File: src/rtl/q11_seq_right_shifter_pkg.sv
// Shared definitions for the sequential right shifter and its selector decoder.
package q11_pkg;

    localparam int DATA_W = 8;
    localparam int CNT_W  = $clog2(DATA_W);

    typedef enum logic [1:0] {
        IDLE,
        SHIFT,
        DONE
    } state_e;

endpackage

File: src/rtl/q11_seq_right_shifter_if.sv
// Request/result bundle between a requester and the sequential right shifter.
interface q11_seq_right_shifter_if #(
    parameter int W = 8
);

    logic         start;
    logic [W-1:0] din;
    logic [W-1:0] n;
    logic         ready;
    logic         done;
    logic [W-1:0] dout;
    logic         sticky;
    logic         err;

    modport master (
        output start, din, n,
        input  ready, done, dout, sticky, err
    );

    modport slave (
        input  start, din, n,
        output ready, done, dout, sticky, err
    );

endinterface

File: src/rtl/q11_seq_right_shifter_onehot_idx.sv
// One-hot selector decoder: bit index of the set bit, plus a flag that exactly one bit is set.
module q11_onehot_idx
    import q11_pkg::*;
#(
    parameter int W  = DATA_W,
    parameter int CW = CNT_W
) (
    input  logic [W-1:0]  sel,
    output logic [CW-1:0] idx,
    output logic          valid
);

    // NOTE: every output gets a default before the loop so no path leaves it unassigned (no latch).
    always_comb begin
        idx = '0;
        for (int i = 0; i < W; i++) begin
            if (sel[i]) begin
                idx = CW'(i);
            end
        end
        // A power of two has no bits in common with itself minus one.
        valid = (sel != '0) && ((sel & (sel - W'(1))) == '0);
    end

endmodule

File: src/rtl/q11_seq_right_shifter.sv
// Sequential logical right shifter: one bit per clock, sticky OR of the bits lost off the LSB.
module q11_seq_right_shifter
    import q11_pkg::*;
#(
    parameter int W = DATA_W
) (
    input  logic                     clk,
    input  logic                     rst,
    q11_seq_right_shifter_if.slave   bus
);

    localparam int CW = $clog2(W);

    state_e        state_q,  state_d;
    logic [W-1:0]  data_q,   data_d;
    logic [CW-1:0] cnt_q,    cnt_d;
    logic          sticky_q, sticky_d;
    logic          err_q,    err_d;
    logic          ready_q,  ready_d;
    logic          done_q,   done_d;

    logic [CW-1:0] sel_idx;
    logic          sel_valid;

    q11_onehot_idx #(
        .W  (W),
        .CW (CW)
    ) u_onehot_idx (
        .sel   (bus.n),
        .idx   (sel_idx),
        .valid (sel_valid)
    );

    always_comb begin
        state_d  = state_q;
        data_d   = data_q;
        cnt_d    = cnt_q;
        sticky_d = sticky_q;
        err_d    = err_q;

        unique case (state_q)
            IDLE: begin
                if (bus.start) begin
                    sticky_d = 1'b0;
                    if (sel_valid) begin
                        data_d  = bus.din;
                        cnt_d   = sel_idx;
                        err_d   = 1'b0;
                        state_d = SHIFT;
                    end else begin
                        data_d  = '0;
                        err_d   = 1'b1;
                        state_d = DONE;
                    end
                end
            end
            SHIFT: begin
                if (cnt_q != '0) begin
                    data_d   = {1'b0, data_q[W-1:1]};
                    sticky_d = sticky_q | data_q[0];
                    cnt_d    = cnt_q - 1'b1;
                end else begin
                    state_d = DONE;
                end
            end
            DONE:    state_d = IDLE;
            default: state_d = IDLE;
        endcase

        // Status flags registered from the next state so they depend on state alone.
        ready_d = (state_d == IDLE);
        done_d  = (state_d == DONE);
    end

    // NOTE: non-blocking assignments so every flop samples the pre-edge value of its peers.
    always_ff @(posedge clk) begin
        if (rst) begin
            state_q  <= IDLE;
            // NOTE: the data register is a plain flop, not a memory, so it is reset to keep dout defined.
            data_q   <= '0;
            cnt_q    <= '0;
            sticky_q <= 1'b0;
            err_q    <= 1'b0;
            ready_q  <= 1'b1;
            done_q   <= 1'b0;
        end else begin
            state_q  <= state_d;
            data_q   <= data_d;
            cnt_q    <= cnt_d;
            sticky_q <= sticky_d;
            err_q    <= err_d;
            ready_q  <= ready_d;
            done_q   <= done_d;
        end
    end

    assign bus.ready  = ready_q;
    assign bus.done   = done_q;
    assign bus.dout   = data_q;
    assign bus.sticky = sticky_q;
    assign bus.err    = err_q;

endmodule

File: src/flat_wrapper.sv
// flat-port wrapper written by rule: the top's interface ports become plain ports
module q11_seq_right_shifter_flat import q11_pkg::*;
#(
    parameter int W = DATA_W
)
  (clk, rst, bus_start, bus_din, bus_n, bus_ready, bus_done, bus_dout, bus_sticky, bus_err);
  q11_seq_right_shifter_if #(.W(W)) bus_i ();
  input  logic clk;
  input  logic rst;
  input wire logic [$bits(bus_i.start)-1:0] bus_start;
  input wire logic [$bits(bus_i.din)-1:0] bus_din;
  input wire logic [$bits(bus_i.n)-1:0] bus_n;
  output wire logic [$bits(bus_i.ready)-1:0] bus_ready;
  output wire logic [$bits(bus_i.done)-1:0] bus_done;
  output wire logic [$bits(bus_i.dout)-1:0] bus_dout;
  output wire logic [$bits(bus_i.sticky)-1:0] bus_sticky;
  output wire logic [$bits(bus_i.err)-1:0] bus_err;
  assign bus_i.start = bus_start;
  assign bus_i.din = bus_din;
  assign bus_i.n = bus_n;
  assign bus_ready = bus_i.ready;
  assign bus_done = bus_i.done;
  assign bus_dout = bus_i.dout;
  assign bus_sticky = bus_i.sticky;
  assign bus_err = bus_i.err;
  q11_seq_right_shifter #(.W(W)) u_core (.clk(clk), .rst(rst), .bus(bus_i));
endmodule
File: config.mk
export PLATFORM = ihp-sg13g2
export DESIGN_NAME = q11_seq_right_shifter_flat
export DESIGN_NICKNAME = d
export VERILOG_FILES = /design/src/rtl/q11_seq_right_shifter_pkg.sv /design/src/rtl/q11_seq_right_shifter_if.sv /design/src/rtl/q11_seq_right_shifter_onehot_idx.sv /design/src/rtl/q11_seq_right_shifter.sv /design/src/flat_wrapper.sv
export SDC_FILE = /design/constraint.sdc
export NUM_CORES = 1
export LEC_CHECK = 0
export BUFFER_PORTS_ARGS = -buffer_cell sg13g2_buf_2
export CAP_MARGIN = 5
export CORE_AREA = 18 18 97 100
export CTS_CLUSTER_SIZE = 8
export DETAILED_ROUTE_END_ITERATION = 8
export DIE_AREA = 0 0 115 118
export HOLD_SLACK_MARGIN = 0.12
export PLACE_DENSITY = 0.61
export REMOVE_ABC_BUFFERS = 1
export SYNTH_ARGS = -nofsm -noshare
export SYNTH_HDL_FRONTEND = slang
export SYNTH_SLANG_ARGS = --single-unit
File: constraint.sdc
create_clock -name clk -period 1.1 [get_ports clk]
set_input_delay 0.11 -clock clk [delete_from_list [all_inputs] [get_ports clk]]
set_output_delay 0.11 -clock clk [all_outputs]
set_load 0.005 [all_outputs]
==> results of run 1 <==
## power by group through the flow
| stage | registers (µW) | logic, µW | clock network [µW] |
|---|---|---|---|
| floorplan | 833 | 63.5 | 0 |
| global placement | 833 | 155 | 0 |
| detailed placement | 834 | 155 | 0 |
| CTS | 826 | 173 | 304 |
| global route | 828 | 194 | 332 |
| finish | 826 | 173 | 296 |
## worst paths after layout
check	end	from	cells past startpoint	slack, ps
worst min register to register	u_core.bus.sticky	u_core.bus.sticky	2	290
worst min-delay path	u_core.bus.dout[3]	bus_din[3]	3	130
worst max-delay path	u_core.cnt_q[0]	bus_n[0]	7	80
worst max register to register	u_core.cnt_q[0]	u_core.state_q[1]	4	120
## cells in the final DEF (no fill, tap or decap), drive strengths merged, types with 2 or more instances in the layout
| master | count |
|---|---|
| buf | 62 |
| inv | 17 |
| tiehi | 16 |
| dfrbpq | 16 |
| a21oi | 15 |
| nor2 | 11 |
| nand4 | 10 |
| a221oi | 9 |
| dlygate4sd3 | 8 |
| nor3 | 7 |
| nand2 | 4 |
| o21ai | 4 |
| and2 | 3 |
| nor4 | 3 |
| or2 | 2 |
| nand3 | 2 |
| and4 | 2 |
| or4 | 2 |
| nor2b | 2 |
## layer usage
metal / GRT usage / routed length (µm)
Metal4: 0 / 37
Metal3: 0.0717 / 1890
Metal5: 0 / 0
Metal2: 0.0892 / 1870
## sequential cells by signal, summed over array words and instances, names as in the netlist
name / cells
u_core.state_q: 2
u_core.bus.ready: 1
u_core.bus.sticky: 1
u_core.cnt_q: 3
u_core.bus.dout: 8
u_core.bus.err: 1
## kinds of logic after synthesis
logic type,after synthesis,synth area share
DFF,16,0.430
other,1,0.00398
xor gates and xnor gates,1,0.00797
AOI/OAI and AO/OA,29,0.173
muxes,1,0.00996
buffers and inverters,24,0.0926
and+or+nand+nor,51,0.282
## worst max-delay path: stages
cell,delay (ps)
buf_2,60
nor4_2,200
nand3b_1,120
nand4_1,150
buf_2,150
and4_1,90
or4_1,190
## per-stage QoR
step           setup WS, ps   util  TNS (ps)  hold slack, ps
2_1_floorplan          -207      -     -1170             163
3_3_place_gp          -78.0  0.377      -387             266
3_5_place_dp           -106  0.377      -681             267
4_1_cts                79.2  0.410         0             125
5_1_grt                6.78  0.412         0             133
6_report               79.4  0.412         0             126
## cell type report
type / instances / share of cell area
clock buffers: 5 / 0.0282
inverters: 17 / 0.0359
multi-input cells: 82 / 0.336
flip-flops and latches: 16 / 0.305
tie cells: 16 / 0.0451
repair buffers: 65 / 0.250
## timing repair
action                                  CTS  global route
hold endpoints to repair                  8             0
endpoints found under the setup margin    0             5
setup buffers                             0             1
gates resized for setup                   0             3
hold buffers                              8             0
==> flow_summary.ini, run 1 <==
[global_route]
grt_pass1_wl_um = 6110
grt_pass1_vias = 1086
antenna_found_initial = 0
overflow = 0
grtUsageTotal = 0.0399
grt_max_degree = 9

[routing]
drtIter0Drc = 82
via_count = 1072
drt-total-wl_um = 3800
detail_route.wl_per_cell_um = 18.9
drt.antenna.violating_nets = 0
viasPerCell = 5.33
drc = 0
dr.pass1.iters = 6

[worst_setup_path]
cp.required_ps = 1170
cp_max_fo = 8
crit_path_start_kind = input port
arrival_ps = 1090
endpoint_kind = flop
critical_path_class = in2reg

[clock_network]
htreeDepth = 2
clkTransAtPathRegs_ps = 40
cts-root-buf = buf_4
clk_latency_ps = 180
cts_sinks = 16
cts_buffers = 5
cts_tree = built
clock_path_buffers = 2

[final_layout]
multiInputGateArea_um2 = 865
register_area_um2 = 786
layout-drive-gt1-share = 0.234
design_area_um2 = 2580
fillers = 418
num_antenna_cells = 0
layout.nets = 222
synthToLayoutAreaGrowth_pct = 41.4
stdcell_count = 201

[synthesis]
ys_seq_area_frac = 0.430
syn_area_um2 = 1820
synth_flop_cell = dfrbpq_1
synthCells = 123
synth.distinct_cells = 30
ys_top_cells_by_area = dfrbpq_1, a21oi_1, a221oi_1, nand4_1, inv_1
synth.largest_area_cell = dfrbpq_1
synth_top_area_frac = 0.430
synth_commonest_cells = inv_1, dfrbpq_1, a21oi_1, nand4_1
synth.most_common_cell = inv_1
yosysWarnings = 1
avgSynthCellArea_um2 = 14.8
ys_ff_latch = 16

[power_and_ir_drop]
power.net_switching_uw = 224
seqPwrFrac = 0.638
total_power_uw = 1300
switching_share = 0.173
p_leak_uw = 0.239
ir_drop_mv = 2.93
combinationalPowerShare = 0.134
power_frac_clock = 0.228
p_per_area_nw_per_um2 = 503
p_int_uw = 1070

[status]
status = finished clean

[placed_design]
placed_cell_area_um2 = 2360
port_buffers = 30
place_inst = 187
dpl.hpwl_um = 3070
gp_congestion = 0.527

[floorplanning]
start_util = 0.292
ioPinCount = 31
fp.dieH_um = 118
die_x_um = 115
core_area_um2 = 6250
row_count = 21
dieArea_um2 = 13600
nWellTaps = 0

[timing]
layout_min_cycle_time_ps = 1020
finalHoldViolations = 0
finClkSkew_ps = 3.16
period_share = 0.928
drv_slew = 0
fmax_mhz = 980
drv_fanout = 0
setup_violations = 0
rsz0062_at_grt = false
tightest_slew_ps = 223
maxSlewHeadroom = 0.911

[worst_hold_path]
hold_class = in2reg

[run]
maxCapViolCount = 0
(Power assumes the default switching activity.)
==> inputs of run 2 (changes only) <==
PLACE_DENSITY = 0.62   (was 0.61)
==> flow_summary.ini, run 2 (synthesis gave the netlist of run 1 again) <==
[worst_setup_path]
timing.rr.start = u_core.state_q[1]
endpoint_kind = flop
timing.rr.end = u_core.cnt_q[0]
arrival_ps = 1100
cp_max_fo = 6
critical_path_class = reg2reg
cp.required_ps = 1160
crit_path_start_kind = flop
ff2ff_path_depth = 4
rrSetupSlack_ps = 60

[routing]
drtIter0Drc = 65
drt.antenna.violating_nets = 0
viasPerCell = 5.31
drc = 0
drt-total-wl_um = 3950
detail_route.wl_per_cell_um = 19.5
via_count = 1078
dr.pass1.iters = 4

[final_layout]
design_area_um2 = 2600
layout.nets = 224
layout_commonest_cell = buf_2
num_antenna_cells = 0
largest_register_ffs = 8
layout_common_cells = buf_2, buf_1, inv_1
layout-drive-gt1-share = 0.246
synthToLayoutAreaGrowth_pct = 42.9

[power_and_ir_drop]
seqPwrFrac = 0.637
power.net_switching_uw = 223
switching_share = 0.172
ir_drop_mv = 1.68
p_leak_uw = 0.235
p_per_area_nw_per_um2 = 499
power_frac_clock = 0.226
p_int_uw = 1070
combinationalPowerShare = 0.137

[global_route]
grt_max_degree = 9
grt_pass1_vias = 1085
grt_pass1_wl_um = 6220
antenna_found_initial = 0
overflow = 0
grtUsageTotal = 0.0408

[worst_hold_path]
hold_class = in2reg
hold_end = u_core.bus.dout[0]
worstHoldStart = bus_din[0]
min_delay_path_depth = 3

[timing]
maxSlewHeadroom = 0.911
finClkSkew_ps = 2.74
tns_ps = 0
drv_fanout = 0
whs_ps = 127
tightest_slew_ps = 222
fmax_mhz = 962
drv_slew = 0
finalHoldViolations = 0
setup_violations = 0
layout_min_cycle_time_ps = 1040
period_share = 0.945

[clock_network]
clock_path_buffers = 2
cts_sinks = 16
cts-root-buf = buf_4
cts_buffers = 5
cts_tree = built
clk_latency_ps = 180
clkTransAtPathRegs_ps = 30
htreeDepth = 2

[floorplanning]
start_util = 0.292
core_area_um2 = 6250
die_x_um = 115
dieArea_um2 = 13600
ioPinCount = 31
row_count = 21
fp.dieH_um = 118
nWellTaps = 0

[placed_design]
gp_congestion = 0.520
port_buffers = 30
placed_cell_area_um2 = 2330
dpl.hpwl_um = 3150

[run]
maxCapViolCount = 0

[status]
status = finished clean
-- run 2: cell types whose count changed in the layout (fill, tap and decap cells not counted) --
cell           delta
buf_2             +3
a21oi_1           -1
a21oi_2           +1
buf_1             -1
buf_4             -1
dlygate4sd3_1     +1
-- run 2: layout make-up --
cell class              instances  area [µm²]
flip-flops and latches         16         786
clock buffers                   5        72.6
repair buffers                 67         666
fillers                       427        3650
tie cells                      16         116
inverters                      17        92.5
multi-input cells              82         871
-- run 2: critical path, cell delays in order, from the launching register on --
cell,delay (ps)
dfrbpq_2,210
or3_1,180
nor3_2,220
a21oi_1,110
or4_1,200
-- run 2: worst max-delay path by stage --
stage	endpoint	cells after the start	startpoint
floorplan	u_core.cnt_q[0]	5	bus_n[0]
global placement	u_core.cnt_q[0]	8	bus_n[0]
detailed placement	u_core.cnt_q[0]	8	bus_n[0]
CTS	u_core.cnt_q[2]	9	bus_n[0]
global route	u_core.bus.dout[1]	8	bus_n[1]
finish	u_core.cnt_q[0]	4	u_core.state_q[1]
-- run 2: metal layers --
layer / routed length, µm / track usage / up-vias
Metal5: 0 / 0 / -
Metal3: 1890 / 0.0742 / 12
Metal4: 61 / 0 / 0
Metal1: - / - / 606
Metal2: 2000 / 0.0902 / 460
-- run 2: power by group through the flow --
| stage | Combinational (µW) | Sequential (µW) | Clock [µW] |
|---|---|---|---|
| finish | 178 | 827 | 293 |
| global route | 199 | 829 | 326 |
| CTS | 172 | 826 | 305 |
| detailed placement | 152 | 834 | 0 |
| global placement | 151 | 834 | 0 |
| floorplan | 63.5 | 833 | 0 |
-- run 2: what timing repair did --
action	CTS	global route
gates resized for setup	0	9
hold buffers	9	0
setup buffers	0	3
endpoints found under the hold margin	9	0
setup endpoints to repair	0	9
-- run 2: metrics by stage --
| stage | worst slack [ps] | utilization | total power, µW | cells |
|---|---|---|---|---|
| 2_1_floorplan | -207 | - | 896 | 131 |
| 3_3_place_gp | -81.9 | 0.373 | 985 | 186 |
| 3_5_place_dp | -135 | 0.373 | 986 | 186 |
| 4_1_cts | 55.4 | 0.408 | 1300 | 200 |
| 5_1_grt | -1.28 | 0.417 | 1350 | 203 |
| 6_report | 60.1 | 0.417 | 1300 | 203 |
==> inputs of run 3 (changes only) <==
ABC_CLOCK_PERIOD_IN_PS = 1100   (was unset)
PLACE_DENSITY = unset   (was 0.62)
PLACE_DENSITY_LB_ADDON = 0.2   (was unset)
==> flow_summary.ini, run 3 (synthesis gave the netlist of run 1 again) <==
[global_route]
grtUsageTotal = 0.0451
grt_pass1_wl_um = 6700
overflow = 0
grt_pass1_vias = 1127
grt_max_degree = 9
antenna_found_initial = 0

[status]
status = finished clean

[timing]
tns_ps = 0
layout_min_cycle_time_ps = 1010
rsz0062_at_grt = false
finalHoldViolations = 0
maxSlewHeadroom = 0.895
drv_slew = 0
finClkSkew_ps = 3.08
setup_violations = 0
tightest_slew_ps = 262
fmax_mhz = 987
period_share = 0.921
fin_ws_ps = 87.2
drv_fanout = 0

[placed_design]
port_buffers = 30
placed_cell_area_um2 = 2350
dpl.hpwl_um = 3380
place_ws_ps = -89.9
gp_congestion = 0.518

[final_layout]
layout.nets = 224
design_area_um2 = 2580
layout-drive-gt1-share = 0.227
synthToLayoutAreaGrowth_pct = 41.5
layout_common_cells = buf_2, buf_1, inv_1
num_antenna_cells = 0
layout_commonest_cell = buf_2
largest_register_ffs = 8

[worst_setup_path]
crit_path_start_kind = input port
cp_max_fo = 8
timing.rr.start = u_core.state_q[1]
cp.required_ps = 1170
arrival_ps = 1080
crit_path_cell_trace = buf_2 > nor4_2 > nand3b_1 > nand4_1 > buf_2 > and4_1 > or4_1
critical_path_class = in2reg
crit_path_frequent_cell = buf_2
slowest_delay_ps = 200
endpoint_kind = flop
ff2ff_path_depth = 4
crit_path_top_delay_cell = nor4_2
timing.rr.end = u_core.cnt_q[0]
rrSetupSlack_ps = 90

[routing]
wl_metal3_um = 1650
drt.antenna.violating_nets = 0
dr.pass1.iters = 4
detail_route.wl_per_cell_um = 20.1
drt-total-wl_um = 4080
drc = 0
metal4_length_um = 27
metal2Wirelength_um = 2410
viasPerCell = 5.24
via_count = 1064
drtIter0Drc = 77

[power_and_ir_drop]
p_leak_uw = 0.236
power.net_switching_uw = 227
power_frac_clock = 0.229
switching_share = 0.175
p_per_area_nw_per_um2 = 503
combinationalPowerShare = 0.135
p_int_uw = 1070
ir_drop_mv = 3.13
seqPwrFrac = 0.637

[clock_network]
clk_latency_ps = 180
clock_path_buffers = 2
cts_buffers = 5
htreeDepth = 2
cts-root-buf = buf_4
postCtsSetupRepairBufs = 0
cts_tree = built
cts_sinks = 16
clkTransAtPathRegs_ps = 40

[worst_hold_path]
min_delay_path_depth = 3
hold_class = in2reg
worstHoldStart = bus_din[0]
hold_end = u_core.bus.dout[0]

[floorplanning]
core_area_um2 = 6250
nWellTaps = 0
die_x_um = 115
dieArea_um2 = 13600
row_count = 21
ioPinCount = 31
start_util = 0.292
fp.dieH_um = 118

[run]
maxCapViolCount = 0
-- run 3: cell count changes in the layout (fill, tap and decap cells not counted) --
cell	delta
buf_2	-2
buf_1	+3
buf_8	-1
a21oi_1	+1
a21oi_2	-1
-- run 3: timing repair --
action | 4_1_cts | 5_1_grt
resized for setup | 0 | 2
endpoints found under the setup margin | 0 | 10
hold buffers | 9 | 0
endpoints found under the hold margin | 8 | 0
-- run 3: power groups by stage --
stage | Sequential (µW) | Clock (µW) | Combinational [µW]
after floorplan | 833 | 0 | 63.5
after global placement | 832 | 0 | 153
after detailed placement | 834 | 0 | 156
after CTS | 825 | 312 | 176
after global routing | 827 | 341 | 198
final | 826 | 297 | 175
-- run 3: area by class of cell --
class                      count  area (µm²)
fill                         424        3670
multi-input combinational     82         865
sequential                    16         786
timing repair buffer          67         646
tie                           16         116
inverter                      17        92.5
clock buffer                   5        72.6
-- run 3: worst max path at each step --
stage,depth (start not counted),end,startpoint
after floorplan,5,u_core.cnt_q[0],bus_n[0]
after global placement,7,u_core.cnt_q[0],bus_n[0]
after detailed placement,7,u_core.cnt_q[0],bus_n[0]
after CTS,4,u_core.bus.dout[0],u_core.state_q[0]
after global routing,8,u_core.bus.dout[1],bus_n[2]
final,7,u_core.cnt_q[0],bus_n[2]
-- run 3: worst max-delay path: cells and delay by family --
kind / cells / cell delay, ps
buffers and inverters: 2 / 220
and+or+nand+nor: 5 / 750
-- run 3: per-stage QoR --
stage          instances  hold WS, ps   util  total power [µW]
2_1_floorplan        131          163      -               896
5_1_grt              203          128  0.413              1370
3_3_place_gp         189          259  0.377               985
6_report             203          130  0.413              1300
3_5_place_dp         189          261  0.377               990
4_1_cts              203          125  0.412              1310
-- run 3: metal layers --
metal / vias up / global-route usage / part of all wire
Metal5: - / 0 / 0
Metal2: 453 / 0.114 / 0.59
Metal1: 602 / - / -
Metal3: 9 / 0.0706 / 0.40
Metal4: 0 / 0 / 0.0066
